<file path="src/rtl/line_buf_arb_pkg.sv">
// line_buf_arb_pkg
//   Shared definitions for the line-buffer arbiter:
//   - state_t      : FSM encoding (SYNC=0, WAIT=1, CAPT=2, SWAP=3)
//   - DEF_ADDR_WIDTH / DEF_CNT_WIDTH : default parameter values for the top
package line_buf_arb_pkg;

  typedef enum logic [1:0] {
    ST_SYNC = 2'd0,  // waiting for the first iFVAL=0 after reset
    ST_WAIT = 2'd1,  // between frames
    ST_CAPT = 2'd2,  // capturing a frame, writes accepted
    ST_SWAP = 2'd3   // one-cycle frame-end decision
  } state_t;

  localparam int DEF_ADDR_WIDTH = 10;
  localparam int DEF_CNT_WIDTH  = 16;

endpackage

</file>
<file path="src/rtl/fval_edge_det.sv">
// fval_edge_det
//   Rise/fall detector for the (already synchronous) camera frame-valid.
//   Ports:
//     clk     in  : camera clock
//     srst    in  : synchronous active-high reset
//     fval_i  in  : frame valid
//     rise_o  out : fval_i is 1 this cycle and was 0 last cycle
//     fall_o  out : fval_i is 0 this cycle and was 1 last cycle
module fval_edge_det (
  input  logic clk,
  input  logic srst,
  input  logic fval_i,
  output logic rise_o,
  output logic fall_o
);

  logic fval_q;
  logic fval_d;

  always_comb begin
    fval_d = fval_i;
  end

  always_ff @(posedge clk) begin
    if (srst) begin
      fval_q <= 1'b0;
    end else begin
      fval_q <= fval_d;
    end
  end

  assign rise_o = fval_i & ~fval_q;
  assign fall_o = ~fval_i & fval_q;

endmodule

</file>
<file path="src/rtl/line_buf_arb.sv">
// line_buf_arb
//   Ping-pong line-memory arbiter between a camera line writer and a
//   centroid reader. Two banks (A/B) share one port-A address; the writer
//   owns bank oWBANK, the reader the other one. Writes always win.
//   Optional statistics counters are compiled only when the macro
//   LINE_BUF_ARB_STATS_EN is defined; otherwise they are tied to 0.
//   Ports:
//     CLK, RST                  : clock, synchronous active-high reset
//     iFVAL                     : camera frame valid
//     iWR_REQ, iWR_ADDR         : writer strobe / row address
//     iRD_REQ, iRD_ADDR         : reader strobe / row address
//     iRD_BUSY                  : reader is scanning its bank
//     oRD_GNT                   : read accepted this cycle (combinational)
//     oRD_VALID                 : read data valid (2 cycles after grant)
//     oADDR, oEN_A/B, oWE_A/B   : registered memory port-A controls
//     oWBANK                    : current write bank (0=A, 1=B)
//     oFRAME_DONE, oOVERRUN     : single-cycle frame-end status pulses
//     oOVR_CNT, oSTALL_CNT      : saturating statistics counters
module line_buf_arb
  import line_buf_arb_pkg::*;
#(
  parameter int ADDR_WIDTH = DEF_ADDR_WIDTH,
  parameter int CNT_WIDTH  = DEF_CNT_WIDTH
) (
  input  logic                  CLK,
  input  logic                  RST,
  input  logic                  iFVAL,
  input  logic                  iWR_REQ,
  input  logic [ADDR_WIDTH-1:0] iWR_ADDR,
  input  logic                  iRD_REQ,
  input  logic [ADDR_WIDTH-1:0] iRD_ADDR,
  input  logic                  iRD_BUSY,
  output logic                  oRD_GNT,
  output logic                  oRD_VALID,
  output logic [ADDR_WIDTH-1:0] oADDR,
  output logic                  oEN_A,
  output logic                  oEN_B,
  output logic                  oWE_A,
  output logic                  oWE_B,
  output logic                  oWBANK,
  output logic                  oFRAME_DONE,
  output logic                  oOVERRUN,
  output logic [CNT_WIDTH-1:0]  oOVR_CNT,
  output logic [CNT_WIDTH-1:0]  oSTALL_CNT
);

  state_t state_q, state_d;

  logic                  fval_rise;
  logic                  fval_fall;
  logic                  wr_acc;
  logic                  rd_gnt;
  logic                  swap_ok;
  logic                  swap_ovr;

  logic [ADDR_WIDTH-1:0] addr_q, addr_d;
  logic                  en_a_q, en_a_d;
  logic                  en_b_q, en_b_d;
  logic                  we_a_q, we_a_d;
  logic                  we_b_q, we_b_d;
  logic                  wbank_q, wbank_d;
  logic                  frame_done_q, frame_done_d;
  logic                  overrun_q, overrun_d;
  logic                  rd_pend_q, rd_pend_d;
  logic                  rd_valid_q, rd_valid_d;

  fval_edge_det u_fval_edge (
    .clk    (CLK),
    .srst   (RST),
    .fval_i (iFVAL),
    .rise_o (fval_rise),
    .fall_o (fval_fall)
  );

  // WAIT is only entered with iFVAL low and SWAP is only entered on a fall,
  // so a high iFVAL in WAIT/SWAP is always a rising edge.
  always_comb begin
    state_d = state_q;
    case (state_q)
      ST_SYNC: if (!iFVAL)    state_d = ST_WAIT;
      ST_WAIT: if (fval_rise) state_d = ST_CAPT;
      ST_CAPT: if (fval_fall) state_d = ST_SWAP;
      ST_SWAP: state_d = fval_rise ? ST_CAPT : ST_WAIT;
      default: state_d = ST_SYNC;
    endcase
  end

  assign wr_acc   = (state_q == ST_CAPT) && iWR_REQ;
  assign rd_gnt   = iRD_REQ && !wr_acc && !RST;
  assign swap_ok  = (state_q == ST_SWAP) && !iRD_BUSY;
  assign swap_ovr = (state_q == ST_SWAP) && iRD_BUSY;

  // Bank selection uses wbank_q of the access cycle, so a toggle landing
  // in the following cycle never redirects an access already issued.
  always_comb begin
    addr_d       = addr_q;
    en_a_d       = 1'b0;
    en_b_d       = 1'b0;
    we_a_d       = 1'b0;
    we_b_d       = 1'b0;
    wbank_d      = wbank_q ^ swap_ok;
    frame_done_d = swap_ok;
    overrun_d    = swap_ovr;
    rd_pend_d    = rd_gnt;
    rd_valid_d   = rd_pend_q;
    if (wr_acc) begin
      addr_d = iWR_ADDR;
      if (wbank_q) begin
        en_b_d = 1'b1;
        we_b_d = 1'b1;
      end else begin
        en_a_d = 1'b1;
        we_a_d = 1'b1;
      end
    end else if (rd_gnt) begin
      addr_d = iRD_ADDR;
      if (wbank_q) begin
        en_a_d = 1'b1;
      end else begin
        en_b_d = 1'b1;
      end
    end
  end

  always_ff @(posedge CLK) begin
    if (RST) begin
      state_q      <= ST_SYNC;
      addr_q       <= '0;
      en_a_q       <= 1'b0;
      en_b_q       <= 1'b0;
      we_a_q       <= 1'b0;
      we_b_q       <= 1'b0;
      wbank_q      <= 1'b0;
      frame_done_q <= 1'b0;
      overrun_q    <= 1'b0;
      rd_pend_q    <= 1'b0;
      rd_valid_q   <= 1'b0;
    end else begin
      state_q      <= state_d;
      addr_q       <= addr_d;
      en_a_q       <= en_a_d;
      en_b_q       <= en_b_d;
      we_a_q       <= we_a_d;
      we_b_q       <= we_b_d;
      wbank_q      <= wbank_d;
      frame_done_q <= frame_done_d;
      overrun_q    <= overrun_d;
      rd_pend_q    <= rd_pend_d;
      rd_valid_q   <= rd_valid_d;
    end
  end

  assign oRD_GNT     = rd_gnt;
  assign oRD_VALID   = rd_valid_q;
  assign oADDR       = addr_q;
  assign oEN_A       = en_a_q;
  assign oEN_B       = en_b_q;
  assign oWE_A       = we_a_q;
  assign oWE_B       = we_b_q;
  assign oWBANK      = wbank_q;
  assign oFRAME_DONE = frame_done_q;
  assign oOVERRUN    = overrun_q;

`ifdef LINE_BUF_ARB_STATS_EN
  logic [CNT_WIDTH-1:0] ovr_cnt_q, ovr_cnt_d;
  logic [CNT_WIDTH-1:0] stall_cnt_q, stall_cnt_d;

  // The overrun count steps on the same edge that raises oOVERRUN.
  always_comb begin
    ovr_cnt_d   = ovr_cnt_q;
    stall_cnt_d = stall_cnt_q;
    if (swap_ovr && (ovr_cnt_q != '1)) begin
      ovr_cnt_d = ovr_cnt_q + CNT_WIDTH'(1);
    end
    if (iRD_REQ && !rd_gnt && (stall_cnt_q != '1)) begin
      stall_cnt_d = stall_cnt_q + CNT_WIDTH'(1);
    end
  end

  always_ff @(posedge CLK) begin
    if (RST) begin
      ovr_cnt_q   <= '0;
      stall_cnt_q <= '0;
    end else begin
      ovr_cnt_q   <= ovr_cnt_d;
      stall_cnt_q <= stall_cnt_d;
    end
  end

  assign oOVR_CNT   = ovr_cnt_q;
  assign oSTALL_CNT = stall_cnt_q;
`else
  assign oOVR_CNT   = '0;
  assign oSTALL_CNT = '0;
`endif

endmodule

</file>
<file path="config.mk">
export PLATFORM = asap7
export DESIGN_NAME = line_buf_arb
export DESIGN_NICKNAME = d
export VERILOG_FILES = /design/src/rtl/line_buf_arb_pkg.sv /design/src/rtl/fval_edge_det.sv /design/src/rtl/line_buf_arb.sv
export SDC_FILE = /design/constraint.sdc
export NUM_CORES = 1
export LEC_CHECK = 0
export BUFFER_PORTS_ARGS = -buffer_cell BUFx2_ASAP7_75t_R
export CORE_UTILIZATION = 45
export CORNER = BC
export DETAILED_ROUTE_END_ITERATION = 10
export HOLD_SLACK_MARGIN = 2.0
export PLACE_DENSITY = 0.81
export SLEW_MARGIN = 10
export SYNTH_ARGS = -nofsm -noshare
export SYNTH_HDL_FRONTEND = slang
export SYNTH_HIERARCHICAL = 1
export SYNTH_MINIMUM_KEEP_SIZE = 0
export SYNTH_SLANG_ARGS = --single-unit
</file>
<file path="constraint.sdc">
# times in ps, capacitances in fF
create_clock -name CLK -period 165 [get_ports CLK]
set_clock_uncertainty 5 [all_clocks]
set_input_delay 33 -clock CLK [delete_from_list [all_inputs] [get_ports CLK]]
set_output_delay 33 -clock CLK [all_outputs]
set_load 0.5 [all_outputs]
</file>
### Yosys cells after proc, flatten, opt, wreduce, memory -nomap -nowiden

Cells that the tools add are included.

| word-level totals | value |
|---|---|
| register bits after elaboration | 22 |
| bits of input ports | 26 |
| output and inout bits | 51 |
| word-level logic and storage cells | 49 |

| operators by class | value |
|---|---|
| eq/ne operators | 6 |
| mux-type cells | 13 |
| bitwise logic cells | 6 |
| reductions and logical operators | 12 |

Operators with widths:

| kind | number |
|---|---|
| two-way mux 10 bit | 2 |
| two-way mux 2 bit | 4 |
| case mux 2 bit (4 select lines) | 1 |
| two-way mux 1 bit | 6 |
| inequality test 2 bit, second input constant | 3 |
| logical AND 1 bit | 5 |
| equality test 2 bit, second input constant | 2 |
| zero test 1 bit | 3 |
| NOT 1 bit | 3 |
| AND reduction 3 bit | 1 |
| bitwise AND 1 bit | 2 |
| equality test 2 x 1 -> 1 bit, second input constant | 1 |
| zero test 2 bit | 1 |
| nonzero test 2 bit | 1 |
| OR reduction 2 bit | 1 |
| bitwise XOR 1 bit | 1 |

### Depth between registers and ports, before layout

Gate-level depths: netlist of the first run.

| depth | value |
|---|---|
| word-level depth | 7 |
| gate-level depth with buffers | 5 |
| gate-level depth less buffers | 4 |

### Cells and area by module

Netlist of the first run, hierarchy kept.

Modules (own cells, without submodules):

| module | instances | cells an instance | area each (um^2) | sequential area each (um^2) |
|---|---|---|---|---|
| line_buf_arb | 1 | 142 | 16.257 | 6.124 |
| fval_edge_det | 1 | 5 | 0.729 | 0.292 |

### Least setup slack after synthesis of the first run

OpenSTA, ideal clock, no wires.

| path | value |
|---|---|
| path type | register -> output |
| start point | reg state_q[0] |
| end point | out oRD_GNT |
| arrival time | 120.8 ps |
| data required time | 127.0 ps |
| setup slack | 6.2 ps |
| stages on the path, launching flop included | 5 |
| buffers on the path | 1 |
| path through | DFFHQNx1 -> INVx2 -> OR3x2 -> BUFx3 -> AND3x1 |

| between the ends | value |
|---|---|
| cells in the longest elaborated chain, start to end | 5 |

RTL lines:

| what | RTL line | source |
|---|---|---|
| from (decl) | line_buf_arb.sv:47 | `state_t state_q, state_d;` |
| from (signal assigned) | line_buf_arb.sv:139 | `state_q <= state_d;` |
| equality test 2 bit | line_buf_arb.sv:88 | `assign wr_acc = (state_q == ST_CAPT) && iWR_REQ;` |
| logical AND 1 bit | line_buf_arb.sv:88 |  |
| zero test 1 bit | line_buf_arb.sv:89 | `assign rd_gnt = iRD_REQ && !wr_acc && !RST;` |
| logical AND 1 bit (2 in a row) | line_buf_arb.sv:89 |  |
| to (decl) | line_buf_arb.sv:33 | `output logic oRD_GNT,` |

No other way between the ends.

### Final worst setup path of the first run

Same ends and word-level chain as after synthesis.

==> run_results.csv, run 1 <==
group,metric,value,unit
timing,tightest_slew,70.3,ps
clocking,ctsHoldBuffers,0,
timing,max_slew_margin,0.780,
synth,synth_area_leaders,"DFFHQNx1 38%, BUFx2 15%, AO221x1 7.7%",
route,detail-route-antenna-nets,0,
setup_path,required,127,ps
timing,report.final.slew_viol_count,0,
setup_path,end_kind,"primary output",
timing,hold_slack,4.87,ps
clocking,clkSinkCount,22,
setup_path,startpoint_type,"flop",
clocking,clockBufferDepth,2,
clocking,htreeDepth,1,
route,drt_iter0_drc,52,
route,via_per_inst,5.20,
setup_path,path_max_fanout,2,
placement,dp.cells,234,
clocking,root_buffer,"BUFx2",
synth,yosysTopAreaCellShare,0.378,
grt,grt.overflow.total,0,
die,die_y,8.14,um
synth,yosys.area.top_type,"DFFHQNx1",
pwr,ir_drop,5.10,mV
grt,grt_max_degree,25,
synth,synthCells,147,
timing,setup_viol,1,
timing,rsz0062_at_grt,"yes",
route,dr.pass1.iters,3,
clocking,insertion_delay,35,ps
grt,grtUsageTotal,0.0601,
placement,place_ws,14.0,ps
timing,fmax,5660,MHz
synth,syn_area,17.0,um2
min_path,hold_depth,2,
finish,final_area,21.0,um2
placement,routabilityCongestion,0.486,
die,die-area,66.3,um2
timing,fin_ws,-11.6,ps
grt,grt_pass1_vias,1236,
placement,portBuffers,44,
die,ios,77,
route,wirelength,321,um
timing,tns,-11.6,ps
status,status,"finished with violations",
finish,layout_common_cells,"46 x BUFx2, 32 x TIELOx1, 26 x INVx1",
die,core.rowCount,22,
clocking,cts_buffers,3,
synth,avgSynthCellArea,0.116,um2
finish,fin_util,0.578,
pwr,p_leak,11.6,nW
synth,synth-seq-area-share,0.378,
grt,m2_usage,0.122,
timing,finalCriticalPeriod,177,ps
timing,hold_viol,0,
finish,antenna_cells,0,
grt,grt_pass1_wl,507,um
route,route.vias.total,1248,
placement,dp_hpwl,257,um
die,core,36.2,um2
finish,mostFrequentLayoutCell,"BUFx2",
finish,syn2layout_area_growth,23.3,%
grt,top_usage_layer,"M2",
status,violations,"setup timing",
route,wl_per_cell,1.34,um
finish,layout.nets,224,
finish,drive_gt1_frac,0.423,
setup_path,worstSetupPathType,"flop to primary output",
pwr,p_total,0.382,mW
timing,period_share,1.07,
placement,post_dp_cell_area,20.4,um2
route,drc,0,
die,initial_core_util,0.469,
setup_path,worstPathArrival,139,ps
finish,stdcell_count,240,
die,die_width,8.14,um
clocking,cts.clk_slew.worst_paths,26,ps
pwr,power_density,18200,mW/mm2
setup_path,r2r_cells,7,
job,cap_viol_max_count,0,
clocking,cts_tree,"built",
synth,ys_seq_elements,22,
grt,grt_util_m4,0.0291,
min_path,hp-class,"primary input to flop",
grt,m3_usage,0.103,
synth,netlist-cell-type-count,21,
finish,largest_register_ffs,10,
synth,yosysWarnings,33,
cell usage after synthesis (all sizes together):
library cell,instances
AO21,1
NOR2,12
AND3,6
INV,28
OR3,3
NAND2,1
AO221,9
TIELO,1
BUF,38
OR4,2
OA211,10
DFFHQN,22
OA21,4
AND2,8
AOI211,1
XNOR2,1
worst max-delay path, cell delays in order, from the launching register on:
cell,delay [ps]
DFFHQNx1,45
INVx2,7
OR3x2,25
AND3x1,14
BUFx3,12
layer usage:
| layer | part of all wire | routed length (um) |
|---|---|---|
| M4 | 0.12 | 38 |
| M5 | 0.12 | 38 |
| M3 | 0.40 | 130 |
| M6 | 0 | 0 |
| M2 | 0.36 | 115 |
| M7 | 0 | 0 |
power breakdown:
group          switching [mW]  internal, mW
registers             0.00671         0.212
clock network          0.0585        0.0250
logic                  0.0347        0.0455
total                  0.0999         0.282
what timing repair did:
item | 4_1_cts | 5_1_grt
setup buffers | 1 | 2
pin swaps | 1 | 1
resized for setup | 1 | 1
cloned | 0 | 0
endpoints found under the setup margin | 1 | 2
area by class of cell:
type / instances / area (um2)
Timing Repair Buffer: 53 / 4.04
Tap cell: 44 / 1.28
Inverter: 28 / 1.25
Sequential cell: 22 / 6.42
Tie cell: 32 / 1.40
Fill cell: 234 / 15.3
Clock buffer: 3 / 0.219
Multi-Input combinational cell: 58 / 6.34
worst paths after layout:
check                           slack [ps]       start    endpoint
worst max-delay path                   -12  state_q[0]     oRD_GNT
worst min-delay path                     5         RST  state_q[0]
worst min register to register          31   rd_pend_q   oRD_VALID
worst max register to register           3  state_q[0]       oWE_B
cell families (layout without fill, tap and decap cells):
group                  count (synthesis)  after routing  share of synthesized area
buffers and inverters                 66             84                      0.246
AND/OR/NAND/NOR                       32             32                      0.179
AO/OA/AOI/OAI                         25             25                      0.185
flip-flops                            22             22                      0.378
other                                  1             32                    0.00258
XOR/XNOR                               1              1                    0.00944
(Power assumes the default switching activity.)
==> run 2: changes to the inputs <==
--- a/config.mk
+++ b/config.mk
@@ -6,11 +6,13 @@
 export NUM_CORES = 1
 export LEC_CHECK = 0
 export BUFFER_PORTS_ARGS = -buffer_cell BUFx2_ASAP7_75t_R
-export CORE_UTILIZATION = 45
+export CORE_UTILIZATION = 47
 export CORNER = BC
+export CTS_BUF_LIST = BUFx4_ASAP7_75t_R BUFx8_ASAP7_75t_R
 export DETAILED_ROUTE_END_ITERATION = 10
 export HOLD_SLACK_MARGIN = 2.0
-export PLACE_DENSITY = 0.81
+export PLACE_DENSITY = 0.84
+export SKIP_CTS_REPAIR_TIMING = 1
 export SLEW_MARGIN = 10
 export SYNTH_ARGS = -nofsm -noshare
 export SYNTH_HDL_FRONTEND = slang
==> run 2 against run 1 <==
Effect of this change:
- first-iteration DRC count fell by 13%
- clock power increased by 57%
- total power rose by 12%
- die area shrank 3.2%
- sequential share of layout area shrank 0.13 points
- core utilization up 4.7 points
- hold slack got worse by 1.8 ps
- cell count shrank 0.83%
- the flow still finishes with violations (setup timing)
- worst setup slack worse by 3.1 ps
==> run_results.csv, run 2 (synthesis results as in run 1) <==
group,metric,value,unit
setup_path,path_max_fanout,3,
clocking,cts.clk_slew.worst_paths,17,ps
setup_path,r2r_cells,5,
clocking,clockBufferDepth,2,
route,drc,0,
setup_path,r2r_slack,20,ps
min_path,hold_end,"state_q[0]",
finish,layout_common_cells,"43 x BUFx2, 32 x TIELOx1, 26 x INVx1",
die,ios,77,
grt,grt_max_degree,25,
timing,hold_viol,0,
clocking,cts_buffers,3,
setup_path,path_cells,"INVx2 -> OR3x2 -> AND3x1 -> BUFx3",
min_path,hp-class,"primary input to flop",
clocking,htreeDepth,1,
timing,fin_ws,-14.7,ps
clocking,cts_tree,"built",
grt,grt_pass1_wl,499,um
pwr,clkPwrFrac,0.305,
timing,rsz0062_at_grt,"yes",
status,status,"finished with violations",
route,dr.pass1.iters,4,
die,initial_core_util,0.504,
setup_path,worstSetupPathType,"flop to primary output",
route,route.vias.total,1241,
setup_path,end_kind,"primary output",
finish,antenna_cells,0,
finish,fin_util,0.625,
die,die-area,64.2,um2
clocking,clkSinkCount,22,
setup_path,required,127,ps
setup_path,r2r-start,"state_q[0]",
setup_path,cp_num_buf_inv,2,
setup_path,cp_top_family,"flip-flops",
route,via_per_inst,5.21,
timing,period_share,1.09,
timing,fmax,5570,MHz
pwr,p_leak,11.7,nW
grt,grt.overflow.total,0,
setup_path,slowest_delay,43,ps
timing,setup_viol,1,
finish,syn2layout_area_growth,23.9,%
pwr,switching_power,0.101,mW
finish,stdcell_count,238,
job,cap_viol_max_count,0,
min_path,hold_depth,2,
route,drt_iter0_drc,45,
placement,dp.cells,232,
finish,drive_gt1_frac,0.423,
finish,largest_register_ffs,10,
route,wirelength,311,um
timing,hold_slack,3.04,ps
placement,dp_hpwl,260,um
placement,portBuffers,44,
pwr,switching_share,0.235,
timing,max_slew_margin,0.775,
route,wl_per_cell,1.31,um
clocking,root_buffer,"BUFx4",
min_path,min_from,"RST",
finish,layout.nets,223,
pwr,intPower,0.328,mW
die,core.rowCount,21,
setup_path,worstPathArrival,142,ps
pwr,ir_drop,6.17,mV
timing,tightest_slew,72.1,ps
grt,grtUsageTotal,0.0591,
setup_path,startpoint_type,"flop",
route,detail-route-antenna-nets,0,
pwr,seqPwrFrac,0.510,
timing,tns,-14.7,ps
die,die_width,8.01,um
timing,report.final.slew_viol_count,0,
grt,grt_pass1_vias,1247,
die,die_y,8.01,um
finish,mostFrequentLayoutCell,"BUFx2",
pwr,power_density,20400,mW/mm2
setup_path,critPathSlowestCell,"DFFHQNx1",
timing,finalCriticalPeriod,180,ps
clocking,insertion_delay,39,ps
placement,place_ws,12.7,ps
pwr,combPwrFrac,0.185,
die,core,33.7,um2
status,violations,"setup timing",
placement,routabilityCongestion,0.509,
setup_path,rr_endpoint,"oADDR[2]",
## run 2: layout make-up
type                            count  area, um2
Tap cell                           42       1.22
Clock buffer                        4      0.481
Multi-Input combinational cell     58       6.34
Sequential cell                    22       6.42
Tie cell                           32       1.40
Timing Repair Buffer               52       3.92
Inverter                           28       1.25
Fill cell                         196       12.6
## run 2: how the worst max path moves through the flow
| stage | from | endpoint | slack (ps) | depth (start not counted) |
|---|---|---|---|---|
| after floorplan | state_q[0] | oRD_GNT | 6 | 4 |
| after global placement | iWR_REQ | oRD_GNT | 13 | 5 |
| after detailed placement | iWR_REQ | oRD_GNT | 13 | 5 |
| after CTS | state_q[0] | oRD_GNT | -26 | 4 |
| after global routing | state_q[0] | oRD_GNT | -18 | 4 |
| final | state_q[0] | oRD_GNT | -15 | 4 |
## run 2: power groups by stage
| stage | registers, mW | clock network [mW] | logic [mW] |
|---|---|---|---|
| 2_1_floorplan | 0.227 | 0 | 0.0647 |
| 3_3_place_gp | 0.226 | 0 | 0.0780 |
| 3_5_place_dp | 0.226 | 0 | 0.0782 |
| 4_1_cts | 0.219 | 0.133 | 0.0785 |
| 5_1_grt | 0.219 | 0.138 | 0.0842 |
| 6_report | 0.219 | 0.131 | 0.0796 |
## run 2: worst reg2reg max path, stage delays in order, from the launching register on
cell and delay (ps):
DFFHQNx1 43, INVx2 7, OR3x2 27, BUFx3 19, OA211x2 27, OA21x2 17
## run 2: through the flow
step,instance area [um2],total power [mW]
2_1_floorplan,18.3,0.292
3_3_place_gp,20.4,0.304
3_5_place_dp,20.4,0.304
4_1_cts,20.8,0.430
5_1_grt,21.0,0.441
6_report,21.0,0.430
## run 2: metal layers
layer,routed length (um),GRT usage,vias to the layer above
M7,0,0,-
M4,45,0.0358,46
M6,0,0,0
M2,101,0.117,568
M1,-,-,506
M3,124,0.0945,121
M5,40,0.0507,0
